## src/rtl/pc_ctrl_pkg.sv

```systemverilog
// Shared constants and FSM encoding for the RV32I program-counter controller.
// Build option: PC_MISALIGN_TRAP_EN (see pc_ctrl.sv).
package pc_ctrl_pkg;

  localparam int unsigned PC_XLEN        = 32;
  localparam int unsigned PC_CNT_W       = 16;
  localparam int unsigned PC_STEP_DEF    = 4;
  localparam int unsigned PC_BOOT_DELAY  = 2;
  localparam logic [31:0] PC_BOOT_ADDR   = 32'h0000_0000;
  localparam logic [31:0] PC_TRAP_VEC    = 32'h0000_0010;

  typedef enum logic [0:0] {
    PC_ST_BOOT = 1'b0,
    PC_ST_RUN  = 1'b1
  } pc_state_e;

endpackage

```

## src/rtl/pc_ctrl_if.sv

```systemverilog
// Fetch request channel between the PC controller and instruction memory.
interface pc_ctrl_if
  import pc_ctrl_pkg::*;
#(
  parameter int unsigned XLEN = PC_XLEN
);

  logic            fetch_valid;
  logic            fetch_ready;
  logic [XLEN-1:0] fetch_pc;
  logic [XLEN-1:0] pc_plus_step;

  modport master (
    output fetch_valid,
    output fetch_pc,
    output pc_plus_step,
    input  fetch_ready
  );

  modport slave (
    input  fetch_valid,
    input  fetch_pc,
    input  pc_plus_step,
    output fetch_ready
  );

endinterface

```

## src/rtl/pc_ctrl.sv

```systemverilog
// Program-counter controller: boot delay, sequential fetch, prioritised redirects, saved EPC.
// Build option PC_MISALIGN_TRAP_EN: misaligned redirect/mret targets trap and pulse misalign_err.
module pc_ctrl
  import pc_ctrl_pkg::*;
#(
  parameter int unsigned     XLEN       = PC_XLEN,
  parameter logic [XLEN-1:0] BOOT_ADDR  = XLEN'(PC_BOOT_ADDR),
  parameter int unsigned     PC_STEP    = PC_STEP_DEF,
  parameter logic [XLEN-1:0] TRAP_VEC   = XLEN'(PC_TRAP_VEC),
  parameter int unsigned     BOOT_DELAY = PC_BOOT_DELAY,
  parameter int unsigned     CNT_W      = PC_CNT_W
) (
  input  logic             clk,
  input  logic             rst_n,
  input  logic             stall,
  input  logic             redirect_valid,
  input  logic [XLEN-1:0]  redirect_target,
  input  logic             trap_req,
  input  logic             mret_req,
  output logic [XLEN-1:0]  epc,
  output logic [CNT_W-1:0] fetch_count,
`ifdef PC_MISALIGN_TRAP_EN
  output logic             misalign_err,
`endif
  pc_ctrl_if.master        fetch_if
);

  localparam int unsigned     BOOT_W    = $clog2(BOOT_DELAY + 1);
  localparam logic [BOOT_W-1:0] BOOT_LAST = BOOT_W'(BOOT_DELAY - 1);
  localparam logic [XLEN-1:0] LOW_MASK  = XLEN'(PC_STEP - 1);
  localparam logic [XLEN-1:0] STEP      = XLEN'(PC_STEP);

  pc_state_e        state_q, state_d;
  logic [BOOT_W-1:0] boot_cnt_q, boot_cnt_d;
  logic [XLEN-1:0]  pc_q, pc_d;
  logic [XLEN-1:0]  epc_q, epc_d;
  logic [CNT_W-1:0] count_q, count_d;
  logic             fetch_valid_c;
  logic             accept;
  logic [XLEN-1:0]  tgt;
`ifdef PC_MISALIGN_TRAP_EN
  logic             misalign_q, misalign_d;
`endif

  assign fetch_valid_c = (state_q == PC_ST_RUN) && !stall;

  // State register
  always_ff @(posedge clk or negedge rst_n) begin
    if (!rst_n) begin
      state_q    <= PC_ST_BOOT;
      boot_cnt_q <= '0;
      pc_q       <= BOOT_ADDR;
      epc_q      <= '0;
      count_q    <= '0;
`ifdef PC_MISALIGN_TRAP_EN
      misalign_q <= 1'b0;
`endif
    end else begin
      state_q    <= state_d;
      boot_cnt_q <= boot_cnt_d;
      pc_q       <= pc_d;
      epc_q      <= epc_d;
      count_q    <= count_d;
`ifdef PC_MISALIGN_TRAP_EN
      misalign_q <= misalign_d;
`endif
    end
  end

  // Next-state: boot countdown, then trap > mret > redirect > sequential step
  always_comb begin
    state_d    = state_q;
    boot_cnt_d = boot_cnt_q;
    pc_d       = pc_q;
    epc_d      = epc_q;
    count_d    = count_q;
    accept     = 1'b0;
    tgt        = mret_req ? epc_q : redirect_target;
`ifdef PC_MISALIGN_TRAP_EN
    misalign_d = 1'b0;
`endif
    case (state_q)
      PC_ST_BOOT: begin
        if (boot_cnt_q == BOOT_LAST) begin
          state_d = PC_ST_RUN;
        end else begin
          boot_cnt_d = boot_cnt_q + BOOT_W'(1);
        end
      end
      PC_ST_RUN: begin
        accept = fetch_valid_c && fetch_if.fetch_ready;
        if (accept) begin
          count_d = count_q + CNT_W'(1);
        end
        if (trap_req) begin
          epc_d = pc_q;
          pc_d  = TRAP_VEC;
        end else if (mret_req || redirect_valid) begin
`ifdef PC_MISALIGN_TRAP_EN
          if ((tgt & LOW_MASK) != '0) begin
            epc_d      = pc_q;
            pc_d       = TRAP_VEC;
            misalign_d = 1'b1;
          end else begin
            pc_d = tgt;
          end
`else
          pc_d = tgt & ~LOW_MASK;
`endif
        end else if (accept) begin
          pc_d = pc_q + STEP;
        end
      end
      default: state_d = PC_ST_BOOT;
    endcase
  end

  assign fetch_if.fetch_valid  = fetch_valid_c;
  assign fetch_if.fetch_pc     = pc_q;
  assign fetch_if.pc_plus_step = pc_q + STEP;
  assign epc                   = epc_q;
  assign fetch_count           = count_q;
`ifdef PC_MISALIGN_TRAP_EN
  assign misalign_err          = misalign_q;
`endif

endmodule

```

## src/flat_wrapper.sv

```systemverilog
// flat-port wrapper written by rule: the top's interface ports become plain ports
module pc_ctrl_flat import pc_ctrl_pkg::*;
#(
  parameter int unsigned     XLEN       = PC_XLEN,
  parameter logic [XLEN-1:0] BOOT_ADDR  = XLEN'(PC_BOOT_ADDR),
  parameter int unsigned     PC_STEP    = PC_STEP_DEF,
  parameter logic [XLEN-1:0] TRAP_VEC   = XLEN'(PC_TRAP_VEC),
  parameter int unsigned     BOOT_DELAY = PC_BOOT_DELAY,
  parameter int unsigned     CNT_W      = PC_CNT_W
)
  (clk, rst_n, stall, redirect_valid, redirect_target, trap_req, mret_req, epc, fetch_count, fetch_if_fetch_valid, fetch_if_fetch_pc, fetch_if_pc_plus_step, fetch_if_fetch_ready);
  pc_ctrl_if #(.XLEN(XLEN)) fetch_if_i ();
  input  logic clk;
  input  logic rst_n;
  input  logic stall;
  input  logic redirect_valid;
  input  logic [XLEN-1:0] redirect_target;
  input  logic trap_req;
  input  logic mret_req;
  output logic [XLEN-1:0] epc;
  output logic [CNT_W-1:0] fetch_count;
  output wire logic [$bits(fetch_if_i.fetch_valid)-1:0] fetch_if_fetch_valid;
  output wire logic [$bits(fetch_if_i.fetch_pc)-1:0] fetch_if_fetch_pc;
  output wire logic [$bits(fetch_if_i.pc_plus_step)-1:0] fetch_if_pc_plus_step;
  input wire logic [$bits(fetch_if_i.fetch_ready)-1:0] fetch_if_fetch_ready;
  assign fetch_if_fetch_valid = fetch_if_i.fetch_valid;
  assign fetch_if_fetch_pc = fetch_if_i.fetch_pc;
  assign fetch_if_pc_plus_step = fetch_if_i.pc_plus_step;
  assign fetch_if_i.fetch_ready = fetch_if_fetch_ready;
  pc_ctrl #(.XLEN(XLEN), .BOOT_ADDR(BOOT_ADDR), .PC_STEP(PC_STEP), .TRAP_VEC(TRAP_VEC), .BOOT_DELAY(BOOT_DELAY), .CNT_W(CNT_W)) u_core (.clk(clk), .rst_n(rst_n), .stall(stall), .redirect_valid(redirect_valid), .redirect_target(redirect_target), .trap_req(trap_req), .mret_req(mret_req), .epc(epc), .fetch_count(fetch_count), .fetch_if(fetch_if_i));
endmodule
```

## config.mk

```make
export PLATFORM = ihp-sg13g2
export DESIGN_NAME = pc_ctrl_flat
export DESIGN_NICKNAME = d
export VERILOG_FILES = /design/src/rtl/pc_ctrl_pkg.sv /design/src/rtl/pc_ctrl_if.sv /design/src/rtl/pc_ctrl.sv /design/src/flat_wrapper.sv
export SDC_FILE = /design/constraint.sdc
export NUM_CORES = 1
export LEC_CHECK = 0
export BUFFER_PORTS_ARGS = -buffer_cell sg13g2_buf_2
export CELL_PAD_IN_SITES_DETAIL_PLACEMENT = 1
export CELL_PAD_IN_SITES_GLOBAL_PLACEMENT = 2
export CORE_UTILIZATION = 32
export DETAILED_ROUTE_END_ITERATION = 6
export PLACE_DENSITY = 0.82
export SLEW_MARGIN = 10
export SYNTH_ARGS = -nofsm -noshare
export SYNTH_HDL_FRONTEND = slang
export SYNTH_SLANG_ARGS = --single-unit
export TNS_END_PERCENT = 1
```

## constraint.sdc

```tcl
create_clock -name clk -period 1.5 [get_ports clk]
set_input_delay 0.15 -clock clk [delete_from_list [all_inputs] [get_ports clk]]
set_output_delay 0.15 -clock clk [all_outputs]
set_load 0.1 [all_outputs]
```

## ihp-sg13g2_excerpts/config.mk

```make
# Excerpt of ihp-sg13g2/config.mk
# A value set with ?= is a default, which the design's own settings replace.
export DONT_USE_CELLS += \
sg13g2_lgcp_1 \
sg13g2_sighold \
sg13g2_slgcp_1 \
sg13g2_dfrbp_2
export MIN_ROUTING_LAYER    ?= Metal2
export MAX_ROUTING_LAYER    ?= Metal5
```

## ihp-sg13g2_excerpts/tech.lef

```lef
# Excerpt of ihp-sg13g2/lef/sg13g2_tech.lef
LAYER Metal1
  TYPE ROUTING ;
  DIRECTION HORIZONTAL ;
  PITCH 0.42 ;
  WIDTH 0.16 ;
END Metal1
LAYER Metal2
  TYPE ROUTING ;
  DIRECTION VERTICAL ;
  PITCH 0.48 ;
  WIDTH 0.20 ;
END Metal2
LAYER Metal3
  TYPE ROUTING ;
  DIRECTION HORIZONTAL ;
  PITCH 0.42 ;
  WIDTH 0.20 ;
END Metal3
LAYER Metal4
  TYPE ROUTING ;
  DIRECTION VERTICAL ;
  PITCH 0.48 ;
  WIDTH 0.20 ;
END Metal4
LAYER Metal5
  TYPE ROUTING ;
  DIRECTION HORIZONTAL ;
  PITCH 0.42 ;
  WIDTH 0.20 ;
END Metal5
# Excerpt of ihp-sg13g2/lef/sg13g2_stdcell.lef
SITE CoreSite
  CLASS CORE ;
  SIZE 0.48 BY 3.78 ;
END CoreSite
```

## ihp-sg13g2_excerpts/setRC.tcl

```tcl
# Excerpt of ihp-sg13g2/setRC.tcl
# Resistance in kohm and capacitance in pF, per um of wire. Final timing uses extracted values instead.
set_layer_rc -layer Metal2 -resistance 2.53519E-03 -capacitance 1.69121E-04
set_layer_rc -layer Metal3 -resistance 1.54329E-03 -capacitance 1.82832E-04
set_layer_rc -layer Metal4 -resistance 6.31424E-04 -capacitance 1.66454E-04
set_layer_rc -layer Metal5 -resistance 6.84051E-04 -capacitance 8.57431E-05
set_wire_rc -signal -resistance 2.07259E-03 -capacitance 1.73072E-04
set_wire_rc -clock -resistance 2.48603E-03 -capacitance 1.44812E-04
```

## ihp-sg13g2_excerpts/cells.lib

```liberty
/* Excerpt of the cell library that the flow read, with its values unchanged. Cells: for some kinds
   of gate, the type with the most instances after synthesis of run 1. Some cells of the worst setup
   path after layout of run 1 are included. Some of that path's arcs have their delay table, with
   only the index points near the path's slews and loads. The other tables are samples, cut to their
   first index points. Other cells, attributes and tables are omitted. */
/* ihp-sg13g2/lib/sg13g2_stdcell_typ_1p20V_25C.lib */
library (sg13g2_stdcell_typ_1p20V_25C) {
  delay_model : table_lookup;
  capacitive_load_unit (1,pf);
  leakage_power_unit : "1pW";
  time_unit : "1ns";
  voltage_unit : "1V";
  nom_temperature : 25;
  nom_voltage : 1.2;
  operating_conditions (sg13g2_stdcell_typ_1p20V_25C) {
    process : 1;
    temperature : 25;
    voltage : 1.2;
  }
  power_lut_template (POWER_7x7ds1) {
    variable_1 : input_transition_time;
    variable_2 : total_output_net_capacitance;
  }
  lu_table_template (TIMING_DELAY_7x7ds1) {
    variable_1 : input_net_transition;
    variable_2 : total_output_net_capacitance;
  }
  power_lut_template (passive_POWER_7x1ds1) {
    variable_1 : input_transition_time;
  }
  cell (sg13g2_buf_1) {
    area : 7.2576;
    cell_leakage_power : 110.317;
    pin (X) {
      direction : "output";
      function : "A";
    }
    pin (A) {
      direction : "input";
      capacitance : 0.00226339;
    }
  }
  cell (sg13g2_buf_2) {
    area : 9.072;
    pin (X) {
      direction : "output";
      function : "A";
      timing () {
        related_pin : "A";
        timing_sense : positive_unate;
        timing_type : combinational;
        cell_rise (TIMING_DELAY_7x7ds1) {
          index_1 ("0.0186, 0.0966, 0.174, 0.3294");
          index_2 ("0.001, 0.0468");
          values ( \
            "0.0560683, 0.126202", \
            "0.0935084, 0.164723", \
            "0.117733, 0.190429", \
            "0.152792, 0.229717" \
          );
        }
      }
    }
    pin (A) {
      direction : "input";
      capacitance : 0.00261926;
    }
  }
  cell (sg13g2_dfrbpq_1) {
    area : 48.9888;
    cell_leakage_power : 510.516;
    pin (Q) {
      direction : "output";
      function : "IQ";
    }
    pin (CLK) {
      direction : "input";
      capacitance : 0.00276968;
      internal_power () {
        rise_power (passive_POWER_7x1ds1) {
          index_1 ("0.0186, 0.0966");
          values ( \
            "0.0110468, 0.0106605" \
          );
        }
      }
    }
    pin (D) {
      direction : "input";
      capacitance : 0.00141962;
    }
    pin (RESET_B) {
      direction : "input";
      capacitance : 0.00508666;
    }
    ff (IQ,IQN) {
      clear : "RESET_B'";
      clocked_on : "CLK";
      next_state : "D";
    }
  }
  cell (sg13g2_mux2_1) {
    area : 18.144;
    cell_leakage_power : 246.339;
    pin (X) {
      direction : "output";
      function : "(!S*A0)+(S*A1)";
      internal_power () {
        related_pin : "S";
        rise_power (POWER_7x7ds1) {
          index_1 ("0.0186, 0.0966, 0.174");
          index_2 ("0.001, 0.0234, 0.039");
          values ( \
            "0.00907677, 0.00945737, 0.00948487", \
            "0.00898543, 0.00934673, 0.00940513", \
            "0.00895423, 0.00924473, 0.00930633" \
          );
        }
      }
    }
    pin (A0) {
      direction : "input";
      capacitance : 0.00278055;
    }
    pin (A1) {
      direction : "input";
      capacitance : 0.00288461;
    }
    pin (S) {
      direction : "input";
      capacitance : 0.00505031;
    }
  }
  cell (sg13g2_nand3_1) {
    area : 9.072;
    pin (Y) {
      direction : "output";
      function : "!(A*B*C)";
      timing () {
        related_pin : "A";
        timing_sense : negative_unate;
        timing_type : combinational;
        cell_fall (TIMING_DELAY_7x7ds1) {
          index_1 ("0.0186, 0.0966, 0.174");
          index_2 ("0.001, 0.0234");
          values ( \
            "0.0439296, 0.180243", \
            "0.0694206, 0.217081", \
            "0.0856332, 0.252329" \
          );
        }
      }
    }
    pin (A) {
      direction : "input";
      capacitance : 0.00287977;
    }
    pin (B) {
      direction : "input";
      capacitance : 0.00300949;
    }
    pin (C) {
      direction : "input";
      capacitance : 0.00297917;
    }
  }
  cell (sg13g2_nor2_1) {
    area : 7.2576;
    cell_leakage_power : 82.9235;
    pin (Y) {
      direction : "output";
      function : "!(A+B)";
    }
    pin (A) {
      direction : "input";
      capacitance : 0.00304068;
    }
    pin (B) {
      direction : "input";
      capacitance : 0.00291906;
    }
  }
  cell (sg13g2_nor4_2) {
    area : 21.7728;
    pin (Y) {
      direction : "output";
      function : "!(A+B+C+D)";
      timing () {
        related_pin : "D";
        timing_sense : negative_unate;
        timing_type : combinational;
        cell_rise (TIMING_DELAY_7x7ds1) {
          index_1 ("0.0186, 0.0966, 0.174");
          index_2 ("0.001, 0.0468");
          values ( \
            "0.0622659, 0.339914", \
            "0.0865372, 0.365531", \
            "0.10441, 0.392836" \
          );
        }
      }
    }
    pin (A) {
      direction : "input";
      capacitance : 0.00575888;
    }
    pin (B) {
      direction : "input";
      capacitance : 0.00571716;
    }
    pin (C) {
      direction : "input";
      capacitance : 0.00567206;
    }
    pin (D) {
      direction : "input";
      capacitance : 0.00553397;
    }
  }
  cell (sg13g2_o21ai_1) {
    area : 9.072;
    cell_leakage_power : 126.64;
    pin (Y) {
      direction : "output";
      function : "!((A1+A2)*B1)";
    }
    pin (A1) {
      direction : "input";
      capacitance : 0.00337155;
    }
    pin (A2) {
      direction : "input";
      capacitance : 0.0033406;
    }
    pin (B1) {
      direction : "input";
      capacitance : 0.00320963;
    }
  }
  cell (sg13g2_xnor2_1) {
    area : 14.5152;
    pin (Y) {
      direction : "output";
      function : "!(A^B)";
      timing () {
        related_pin : "B";
        timing_sense : non_unate;
        timing_type : combinational;
        cell_rise (TIMING_DELAY_7x7ds1) {
          index_1 ("0.0966, 0.174");
          index_2 ("0.001, 0.0234, 0.039");
          values ( \
            "0.0754391, 0.216223, 0.306536", \
            "0.0931871, 0.250497, 0.341779" \
          );
        }
      }
    }
    pin (A) {
      direction : "input";
      capacitance : 0.00562179;
    }
    pin (B) {
      direction : "input";
      capacitance : 0.00508831;
    }
  }
}
```

## Word level (Yosys, flattened, before mapping)

Index checks and enable logic that the tools add are counted.

| word-level totals | value |
|---|---|
| bits in registers | 83 |
| bits of input ports | 39 |
| output and inout bits | 113 |

| cells by class | value |
|---|---|
| add/sub/neg operators | 3 |
| bitwise gates (word level) | 2 |
| reductions and logical operators | 9 |
| equal/unequal tests | 1 |
| muxes and demuxes | 6 |

Operators with widths:

| kind | number |
|---|---|
| $mux W32 | 4 |
| $add A32 B3 Y32 const B | 1 |
| $add A16 B1 Y16 const B | 1 |
| $reduce_and A2 Y1 | 4 |
| $reduce_bool A3 Y1 | 1 |
| $add A2 B1 Y2 const B | 1 |
| $eq A2 B1 Y1 const B | 1 |
| $logic_and A1 B1 Y1 | 2 |
| $mux W1 | 2 |
| $not A1 Y1 | 2 |
| $logic_not A1 Y1 | 1 |
| $logic_or A1 B1 Y1 | 1 |

## Logic depth before layout (Yosys ltp)

Gate-level depths: netlist of run 1.

| logic depth | value |
|---|---|
| word-level depth | 6 |
| mapped depth | 9 |

## Least setup slack after synthesis of run 1

OpenSTA, ideal clock, no wires.

| timing | value |
|---|---|
| path kind | reg-to-output |
| start point | register u_core.pc_q[8] (netlist: u_core.fetch_if.fetch_pc[8]) |
| end point | output fetch_if_pc_plus_step[31] |
| path slack | -0.698 ns |
| path buffers | 3 |
| required time | 1.350 ns |
| stages on the path, launching flop included | 9 |
| data arrival time | 2.048 ns |
| path through | dfrbpq_1 buf_8 nand4_1 buf_1 nor2_1 nand4_1 buf_1 nor2_1 xor2_1 |

| between the ends | value |
|---|---|
| cells in the longest elaborated chain, start to end | 1 |

Ends and longest elaborated chain:

| item | line | source |
|---|---|---|
| from (decl) | pc_ctrl.sv:35 | `logic [XLEN-1:0] pc_q, pc_d;` |
| from (signal assigned) | pc_ctrl.sv:61 | `pc_q <= pc_d;` |
| $add A32 B3 Y32 | pc_ctrl.sv:120 | `assign fetch_if.pc_plus_step = pc_q + STEP;` |
| to (decl) | flat_wrapper.sv:24 | `output wire logic [$bits(fetch_if_i.pc_plus_step)-1:0] fetch_if_pc_plus_step;` |

Every way passes these cells.

## Worst setup path in the final report of run 1

| timing | value |
|---|---|
| start point | register u_core.pc_q[9] (netlist: u_core.fetch_if.fetch_pc[9]) |
| end point | output fetch_if_pc_plus_step[27] |

Same word-level chain as after synthesis.

## Cells and area after synthesis of run 1, for the excerpt's cell types

Cells by type:

| cell | number | total area (um^2) |
|---|---|---|
| dfrbpq_1 | 79 | 3,870.1 |
| buf_1 | 50 | 362.9 |
| mux2_1 | 48 | 870.9 |
| o21ai_1 | 46 | 417.3 |
| nor2_1 | 36 | 261.3 |
| xnor2_1 | 22 | 319.3 |
| nand3_1 | 19 | 172.4 |
| buf_2 | 3 | 27.2 |
| nor4_2 | 2 | 43.5 |
| other types (25) | 202 | 2,191.0 |
| total | 507 | 8,536.0 |

## Cell delays on the worst setup path of the routed design of run 1

With extracted wires. A load is pins plus wire; the timer also models wire resistance, so a delay can differ from the table's value at that load.

| start of the path | value |
|---|---|
| path kind | reg-to-output |
| launch clock arrival | 0.2973 ns |

Arcs:

| cell | arc | edge in and out | input wire delay (ns) | input slew (ns) | output load (pF) | cell delay (ns) |
|---|---|---|---|---|---|---|
| dfrbpq_2 | CLK to Q | rise to rise | 0.0000 | 0.0287 | 0.0076 | 0.1827 |
| nand4_1 | D to Y | rise to fall | 0.0000 | 0.0306 | 0.0122 | 0.1765 |
| buf_2 | A to X | fall to fall | 0.0003 | 0.1645 | 0.0212 | 0.1466 |
| nor4_2 | D to Y | fall to rise | 0.0003 | 0.0482 | 0.0141 | 0.1511 |
| buf_8 | A to X | rise to rise | 0.0003 | 0.1809 | 0.0351 | 0.1336 |
| buf_2 | A to X | rise to rise | 0.0006 | 0.0371 | 0.0193 | 0.0931 |
| nand3_1 | A to Y | rise to fall | 0.0001 | 0.0496 | 0.0099 | 0.1098 |
| xnor2_1 | B to Y | fall to rise | 0.0001 | 0.1046 | 0.0103 | 0.1365 |
| buf_2 | A to X | rise to rise | 0.0002 | 0.1209 | 0.0182 | 0.1279 |
| buf_16 | A to X | rise to rise | 0.0001 | 0.0500 | 0.1021 | 0.0906 |

| end of the path | value |
|---|---|
| data arrival time | 1.6489 ns |
| required time | 1.3500 ns |
| path slack | -0.2989 ns |

==> metrics.md, run 1 <==
| Metric | Value |
|---|---|
| First-pass iteration count of the detailed router | 4 |
| Post-synthesis compound-gate area fraction | between 10% and 20% |
| Critical Path RT | 1350 ps |
| First-pass GRT wire length | 34370 um |
| Fraction of layout instances using a drive strength above 1 | between 30% and 40% |
| Die Wd | 198.3 um |
| Port Buffers | ~140 |
| Ys flop type | dfrbpq_1 |
| Total Power | around 7.6 mW |
| Post-synthesis instance total | slightly above 500 |
| DR WL/cell | between 30 and 40 um |
| CP startpoint kind | flip-flop |
| Worst Setup SP | u_core.fetch_if.fetch_pc[9] |
| Synth area leaders | dfrbpq_1 (45%), mux2_1 (10%), o21ai_1 (4.9%) |
| Status | complete, but fails checks |
| Reg2Reg Launch Point | u_core.fetch_if.fetch_pc[9] |
| Count leader, synth | dfrbpq_1 |
| Metal3 wire len | 9861 um |
| Mapped Area | roughly 8500 um2 |
| Vias in the first global route | 4701 |
| Total CTS buffers | 17 |
| Fin crit period | 1799 ps |
| Register area share after synthesis | about 45% |
| Final Skew | around 2.8 ps |
| CTS clock-pin slew for the worst setup and hold paths | 30 ps |
| 1st-iter DRT viols | around 150 |
| Worst hold path type | primary input to flip-flop |
| Die H | around 200 um |
| Setup violators final | 23 |
| N_diodes | 0 |
| Worst path arrival time | ~1700 ps |
| Die footprint | just under 40000 um2 |
| CTS tree | done |
| P&R area growth vs syn | 38.92% |
| Routed vias | 4274 |
| Crit path setup slack, layout | -298.9 ps |
| Largest area contributor in the netlist | dfrbpq_1 |
| MaxCap Viol Count | 0 |
| Post-route ant nets | 0 |
| Metal4 routed WL | 261 um |
| Post-synthesis xor/xnor area fraction | under 10% |
| Core area | between 20000 and 30000 um2 |
| Nets | roughly 750 |
| I/O pin count | about 150 |
| Worst VDD drop | between 15 and 20 mV |
| Total grt overflow | 0 |
| Pwr dens | 639.4 nW/um2 |
| Pre-CTS setup slack | -78.61 ps |
| Setup TNS | -4686 ps |
| Initial antenna violation count | 0 |
| Hold_ws | ~150 ps |
| Drt total wl | 22920 um |
| Crit Path Class | flip-flop to output pin |
| Non-Filler Instances | 721 |
| Synth warnings | 1 |
| Largest family of logic cells by synthesized area | simple AND/OR/NAND/NOR gates |
| Failing checks | max-fanout violations, negative setup slack |
| Starting Density | between 30% and 40% |
| Measured slew at the worst slew-check pin | 519.6 ps |
| Highest Signal Layer | Metal5 |
| Vias per inst | roughly 5.9 |
| Multi-input logic area | around 4100 um2 |
| Number of fillers in the final layout | ~1700 |
| Wire length on Metal2 | about 13000 um |
| Maximum root-to-sink buffer count | 2 |
| Critical Path Fanout Max | 6 |
| N_taps | 0 |
| # DRC | 0 |
| H-tree depth | 4 |
| Commonest cells in the netlist | dfrbpq_1 (79), buf_1 (50), mux2_1 (48) |
| Final Hold Fails | 0 |
| Register Area | 3914 um2 |
| Max-fanout violation count | 1 |
| Min-delay src | trap_req |
| Slew Limit Fails | 0 |
| LEAKAGE | between 900 and 1000 nW |
| FF+latch count, synth | between 70 and 80 |
| Total track usage | 7.746% |
| Top cell type's share of synthesized area | between 40% and 50% |
| Fmax | roughly 0.56 GHz |
| Post-synthesis mux area share | between 10% and 20% |
| Worst setup EP type | output pin |
| Simple-Gate Fraction of Synth Area | approximately 17% |
| GP Congestion | around 0.53 |
| RSZ-0062 raised after global routing | yes |
| Final period util | 119.9% |
| Skew-Pair Late Insertion Delay | 300 ps |
| HPWL after detailed placement | about 18000 um |
| Largest net degree at the start of global routing | 17 |
| Slew headroom | between 70 and 80% |
| Clock Tree Root | buf_8 |
| Average size of a mapped cell | approximately 17 um2 |
| CTS Sinks | 79 |
| Cell Rows | 42 |
| Netlist cell types | 34 |
| Dpl cells | 684 |
-- critical path: stages (launching register included) --
cell and delay (ps):
dfrbpq_2 180, nand4_1 180, buf_2 150, nor4_2 150, buf_8 130, buf_2 90
nand3_1 110, xnor2_1 140, buf_2 130, buf_16 90
-- state kept, by name (all words and copies together), names as in the netlist --
register and count:
u_core.boot_cnt_q 2, u_core.fetch_count 16, u_core.epc 30, u_core.state_q 1
u_core.fetch_if.fetch_pc 30
-- cells by family after synthesis --
| family | Yosys count |
|---|---|
| simple gates | 161 |
| compound gates | 103 |
| flops | 79 |
| buf+inv | 69 |
| mux | 49 |
| xor+xnor | 45 |
| other cells | 1 |
-- placed cells by master (no fill, tap or decap), types with 2 or more instances in the layout --
| cell type | netlist | final |
|---|---|---|
| a21oi_1 | 27 | 26 |
| or2_1 | 2 | 2 |
| mux2_1 | 48 | 48 |
| xor2_1 | 23 | 23 |
| buf_16 | 1 | 38 |
| nand4_1 | 14 | 14 |
| dfrbpq_1 | 79 | 55 |
| buf_2 | 3 | 143 |
| nand3b_1 | 2 | 2 |
| o21ai_1 | 46 | 46 |
| buf_4 | 1 | 3 |
| nor4_1 | 2 | 2 |
| dfrbpq_2 | 0 | 24 |
| buf_1 | 50 | 78 |
| nor3_1 | 12 | 10 |
| nor4_2 | 2 | 2 |
| xnor2_1 | 22 | 22 |
| nor3_2 | 1 | 3 |
| nor2_1 | 36 | 34 |
| a22oi_1 | 20 | 20 |
| and3_2 | 0 | 2 |
| nor2_2 | 0 | 2 |
| and3_1 | 6 | 4 |
| a221oi_1 | 3 | 3 |
| a21o_1 | 7 | 7 |
| and4_1 | 4 | 4 |
| nand2_1 | 33 | 33 |
| tielo | 1 | 6 |
| and2_1 | 11 | 8 |
| buf_8 | 6 | 7 |
| or4_1 | 3 | 3 |
| nand2b_1 | 3 | 3 |
| nor2b_1 | 10 | 10 |
| and2_2 | 0 | 3 |
| nand3_1 | 19 | 19 |
| inv_1 | 8 | 9 |
-- final timing paths --
kind | endpoint | slack [ps] | cells after the start
worst min-delay path | u_core.fetch_if.fetch_pc[8] | 150 | 4
worst max register to register | u_core.fetch_if.fetch_pc[19] | 60 | 8
worst max-delay path | fetch_if_pc_plus_step[27] | -300 | 9
min in group asynchronous | u_core.fetch_if.fetch_pc[20] | 270 | 2
max in group asynchronous | u_core.fetch_count[15] | 890 | 3
worst min register to register | u_core.fetch_count[15] | 280 | 1
-- timing repair --
| item | 4_1_cts | 5_1_grt |
|---|---|---|
| hold buffers | 0 | 0 |
| pin swaps | 15 | 3 |
| setup buffers | 4 | 1 |
| gates resized for setup | 13 | 11 |
| endpoints found under the setup margin | 25 | 31 |
-- metal layers --
metal | vias to the layer above | global-route usage, %
Metal3 | 29 | 11.92
Metal1 | 2227 | -
Metal4 | 4 | 0.1241
Metal5 | - | 0
Metal2 | 2014 | 19.77
-- through the flow --
step                area (um2)  util, %
CTS                      11810    45.72
finish                   11860    45.91
global placement         10860    42.05
floorplan                 8622        -
global route             11860    45.91
detailed placement       10860    42.05
-- layout make-up --
cell class	count	area share, %
multi-input cells	358	34.21
clock buffers	31	7.176
inverters	8	0.3672
flip-flops and latches	79	33.00
clock inverters	1	0.04590
tie cells	6	0.3672
repair buffers	238	24.83
-- power by group --
group	switching (mW)	internal [mW]
logic	1.35	0.516
clock network	0.746	1.70
registers	0.131	3.14
(Power assumes the default switching activity.)
==> run 2, diff against run 1 <==
--- a/config.mk
+++ b/config.mk
@@ -9,6 +9,7 @@
 export CELL_PAD_IN_SITES_DETAIL_PLACEMENT = 1
 export CELL_PAD_IN_SITES_GLOBAL_PLACEMENT = 2
 export CORE_UTILIZATION = 32
+export CTS_BUF_LIST = sg13g2_buf_4 sg13g2_buf_8
 export DETAILED_ROUTE_END_ITERATION = 6
 export PLACE_DENSITY = 0.82
 export SLEW_MARGIN = 10
==> metrics.md, run 2 (synthesized netlist as in run 1, its figures left out) <==
| Metric | Value |
|---|---|
| Status | complete, but fails checks |
| Failing checks | max-fanout violations, negative setup slack |
| Routed vias | around 4300 |
| Design area | around 11000 um2 |
| Final core occ | 44.45% |
| Worst setup EP type | output pin |
| Largest net degree at the start of global routing | 17 |
| Slew headroom | about four fifths |
| Die H | 198.3 um |
| Post-route ant nets | 0 |
| Commonest non-fill, non-tap cell in the layout | buf_2 |
| Total grt overflow | 0 |
| Drt total wl | approximately 23000 um |
| Crit path setup slack, layout | -173.4 ps |
| Crit Path Class | flip-flop to output pin |
| Hold_buf cts | 0 |
| Vias in the first global route | around 4700 |
| Final period util | 111.6% |
| Pre-CTS setup slack | -78.61 ps |
| Final Hold Fails | 0 |
| First-pass GRT wire length | roughly 34000 um |
| Port Buffers | 143 |
| HPWL after detailed placement | between 15000 and 20000 um |
| Fin crit period | 1673 ps |
| Setup violators final | 21 |
| Cell Rows | 42 |
| LEAKAGE | roughly 900 nW |
| Final Skew | between 4 and 5 ps |
| Worst path arrival time | between 1500 and 2000 ps |
| I/O pin count | about 150 |
| Most frequent cells in the layout | buf_2 (144), buf_1 (64), dfrbpq_1 (55) |
| Skew-Pair Late Insertion Delay | roughly 230 ps |
| # DRC | 0 |
| Combinational power share | 28.3% |
| Pwr dens | roughly 570 nW/um2 |
| P&R area growth vs syn | 34.52% |
| Nets | 747 |
| Setup TNS | -2314 ps |
| Cell Area, Placed | 10860 um2 |
| Die Wd | around 200 um |
| CP startpoint kind | flip-flop |
| Initial antenna violation count | 0 |
| Total CTS buffers | 17 |
| DR WL/cell | 31.56 um |
| Worst hold path type | primary input to flip-flop |
| Measured slew at the worst slew-check pin | approximately 500 ps |
| Sw frac | between 30% and 40% |
| Vias per inst | a little under 6 |
| Slowest Stage Delay on Critical Path | 200 ps |
| Fraction of layout instances using a drive strength above 1 | 31.48% |
| CTS tree | done |
| N_diodes | 0 |
| N_taps | 0 |
| Clock Tree Root | buf_8 |
| Die footprint | about 40000 um2 |
| Fmax | about 0.6 GHz |
| Critical Path RT | between 1000 and 1500 ps |
| Internal Pwr Total | 4.507 mW |
| CTS clock-pin slew for the worst setup and hold paths | 30 ps |
| RSZ-0062 raised after global routing | yes |
| Register share of total power | 49.5% |
| 1st-iter DRT viols | between 100 and 150 |
| Max-fanout violation count | 1 |
| Most frequent CP cell | buf_2 |
| Dpl cells | about 680 |
| MaxCap Viol Count | 0 |
| Clock power frac | roughly 22% |
| Slowest stage cell on the critical path | xnor2_1 |
| Non-Filler Instances | roughly 720 |
| Slew Limit Fails | 0 |
| Net Sw Power | approximately 2.1 mW |
| CTS Sinks | 79 |
| Reg2reg setup slack | around 120 ps |
| Crit path cell chain | nand4_1 > buf_2 > nor4_2 > buf_8 > buf_2 > nand3_1 > xnor2_1 > buf_16 |
| Total track usage | slightly below 8% |
| Maximum root-to-sink buffer count | 2 |
| Starting Density | about 33% |
| Core area | 25830 um2 |
| H-tree depth | 4 |
| First-pass iteration count of the detailed router | 4 |
| Critical Path Fanout Max | 6 |
| GP Congestion | 0.5322 |
| Worst VDD drop | 8.704 mV |
[run 2: cell types whose count changed in the layout (fill, tap and decap cells not counted), sizes merged]
cell,change
inv,+14
buf,-14
[run 2: layout make-up]
cell class | instances | area, um2
clock buffers | 17 | 401.0
clock inverters | 15 | 81.65
fillers | 1772 | 14350
inverters | 8 | 43.55
multi-input cells | 358 | 4052
flip-flops and latches | 79 | 3914
tie cells | 6 | 43.55
repair buffers | 238 | 2948
[run 2: critical path, delay by kind of cell (launching register included)]
kind          cells  cell delay, ps
buf+inv           4             500
flops             1             180
simple gates      3             400
xor+xnor          1             200
[run 2: power groups by stage]
stage / registers [mW] / clock network, mW / logic, mW
floorplan: 3.99 / 0 / 0.627
global placement: 3.28 / 0 / 1.85
detailed placement: 3.29 / 0 / 1.87
CTS: 3.27 / 1.51 / 1.88
global route: 3.28 / 1.60 / 1.94
finish: 3.26 / 1.47 / 1.87
[run 2: stage by stage]
step                      hold WS (ps)  power, mW
after floorplan                  247.0      4.615
after global placement           268.2      5.132
after detailed placement         274.8      5.163
after CTS                        197.4      6.656
after global routing             201.1      6.824
final                            217.7      6.599
[run 2: repair_timing]
item	in CTS	in global routing
endpoints found under the setup margin	24	29
resized for setup	9	13
pin swaps	12	6
setup buffers	4	1
[run 2: worst paths after layout]
kind	startpoint	endpoint	depth (start not counted)
max	u_core.fetch_if.fetch_pc[9]	fetch_if_pc_plus_step[25]	8
min	trap_req	u_core.fetch_if.fetch_pc[8]	4
max reg2reg	u_core.fetch_if.fetch_pc[9]	u_core.fetch_if.fetch_pc[31]	8
min reg2reg	u_core.fetch_count[15]	u_core.fetch_count[15]	1
max in group asynchronous	rst_n	u_core.fetch_count[14]	3
min in group asynchronous	rst_n	u_core.fetch_if.fetch_pc[20]	2
[run 2: per-layer routing]
layer	vias to the layer above	routed length, um	track usage, %
Metal5	-	0	0
Metal4	0	402	0.3271
Metal3	42	9834	11.86
Metal2	2022	12520	19.56
Metal1	2226	-	-
==> run 3, diff against run 2 <==
==> constraint.sdc (replaced) <==
create_clock -name clk -period 1.5 [get_ports clk]
set_input_delay 0.3 -clock clk [delete_from_list [all_inputs] [get_ports clk]]
set_output_delay 0.3 -clock clk [all_outputs]
set_load 0.1 [all_outputs]
==> metrics.md, run 3 (synthesized netlist as in run 1, its figures left out) <==
| Metric | Value |
|---|---|
| Status | complete, but fails checks |
| Failing checks | max-fanout violations, negative setup slack |
| Worst VDD drop | ~7.6 mV |
| Post-route ant nets | 0 |
| Nets | a little under 800 |
| Core area | 25830 um2 |
| First-pass iteration count of the detailed router | 4 |
| Routed vias | approximately 4500 |
| Vias per inst | slightly below 6 |
| I/O pin count | roughly 150 |
| Setup violators final | 29 |
| Die Wd | slightly below 200 um |
| P&R area growth vs syn | 41.83% |
| Vias in the first global route | roughly 5000 |
| Metal4 routed WL | 343 um |
| Worst hold path type | flip-flop to flip-flop |
| Total track usage | ~8.2% |
| Worst Setup SP | u_core.fetch_if.fetch_pc[4] |
| N_taps | 0 |
| Die H | between 150 and 200 um |
| Initial antenna violation count | 0 |
| Fraction of layout instances using a drive strength above 1 | between 30 and 40% |
| Cell Rows | 42 |
| Total CTS buffers | 17 |
| CTS clock-pin slew for the worst setup and hold paths | 30 ps |
| Starting Density | between 30% and 40% |
| Slew Limit Fails | 0 |
| Slew headroom | 85.10% |
| Number of fillers in the final layout | 1775 |
| Multi-input logic area | about 4100 um2 |
| Non-Filler Instances | 770 |
| Register Area | just under 4000 um2 |
| 1st-iter DRT viols | 179 |
| Dpl cells | approximately 720 |
| Wire length on Metal2 | 13800 um |
| N_diodes | 0 |
| Fmax | approximately 0.51 GHz |
| Crit Path Class | flip-flop to output pin |
| RSZ-0062 raised after global routing | yes |
| Max-fanout violation count | 1 |
| Skew-Pair Late Insertion Delay | between 200 and 250 ps |
| Min-delay src | u_core.boot_cnt_q[1] |
| # DRC | 0 |
| Largest net degree at the start of global routing | 17 |
| Measured slew at the worst slew-check pin | 373.7 ps |
| Port Buffers | about 140 |
| HPWL after detailed placement | around 19000 um |
| GP Congestion | between 0.5 and 0.6 |
| Maximum root-to-sink buffer count | 2 |
| Pwr dens | ~550 nW/um2 |
| Final period util | 129.5% |
| Critical Path RT | ~1200 ps |
| Metal3 wire len | approximately 10000 um |
| Hold_ws | between 200 and 300 ps |
| DR WL/cell | 31.34 um |
| Clock Tree Root | buf_8 |
| Reg2Reg Launch Point | u_core.fetch_if.fetch_pc[4] |
| Commonest non-fill, non-tap cell in the layout | buf_2 |
| CP startpoint kind | flip-flop |
| Worst setup EP type | output pin |
| Worst path arrival time | 1640 ps |
| First-pass GRT wire length | around 36000 um |
| Die footprint | between 30000 and 40000 um2 |
| Fin crit period | roughly 2000 ps |
| Hold_buf cts | 0 |
| Crit path setup slack, layout | -443.1 ps |
| Critical Path Fanout Max | 5 |
| CTS Sinks | between 70 and 80 |
| Most frequent cells in the layout | buf_2 (138), buf_1 (100), dfrbpq_1 (55) |
| Final Skew | approximately 6.3 ps |
| Drt total wl | about 24000 um |
| MaxCap Viol Count | 0 |
| H-tree depth | 4 |
| LEAKAGE | 889.1 nW |
| Total grt overflow | 0 |
| Final Hold Fails | 0 |
| CTS tree | done |
## run 3: cell count changes in the layout (fill, tap and decap cells not counted), sizes merged
cell,change
buf,+49
## run 3: layout make-up
type,count,area share [%]
clock buffer,17,3.312
tie,6,0.3597
sequential,79,32.32
timing repair buffer,287,29.42
multi-input combinational,358,33.55
inverter,8,0.3597
clock inverter,15,0.6744
## run 3: stage by stage
| step | worst slack, ps | power [mW] | utilization [%] | setup TNS, ps | cell area (um2) |
|---|---|---|---|---|---|
| after floorplan | -593.4 | 4.615 | - | -12510 | 8622 |
| after global placement | -112.6 | 5.145 | 43.36 | -930.7 | 11200 |
| after detailed placement | -131.9 | 5.183 | 43.36 | -1653 | 11200 |
| after CTS | -345.8 | 6.674 | 46.24 | -7293 | 11940 |
| after global routing | -543.8 | 6.852 | 46.87 | -11500 | 12110 |
| final | -443.1 | 6.631 | 46.87 | -8537 | 12110 |
## run 3: path summary, 6_finish.rpt
check / cells past startpoint / to / slack, ps
worst max-delay path: 9 / fetch_if_pc_plus_step[25] / -440
worst min-delay path: 2 / u_core.boot_cnt_q[1] / 290
worst max register to register: 16 / u_core.fetch_if.fetch_pc[23] / -300
worst min register to register: 2 / u_core.boot_cnt_q[1] / 290
max in group asynchronous: 3 / u_core.fetch_if.fetch_pc[27] / 740
min in group asynchronous: 1 / u_core.fetch_count[5] / 330
## run 3: worst max-delay path: stages, from the launching register on
cell      delay [ps]
dfrbpq_2         190
nand4_1          160
buf_4            130
nor4_2           190
buf_8            140
buf_16            70
buf_8             60
nand3_1          120
xnor2_1          200
buf_16           140
## run 3: report_power, final
| part | internal (mW) | switching [mW] |
|---|---|---|
| Sequential | 3.13 | 0.123 |
| Clock | 0.855 | 0.612 |
| Combinational | 0.533 | 1.37 |
| Total | 4.52 | 2.11 |
## run 3: timing repair
action | in CTS | in global routing
cloned | 0 | 0
resized for setup | 24 | 24
setup buffers | 16 | 5
pin swaps | 14 | 16
setup endpoints to repair | 26 | 32
## run 3: routing by layer
metal	global-route usage (%)	part of all wire, %	vias up
Metal3	12.28	41	51
Metal1	-	-	2321
Metal4	0.2933	1.4	0
Metal2	21.26	57	2156
Metal5	0	0	-
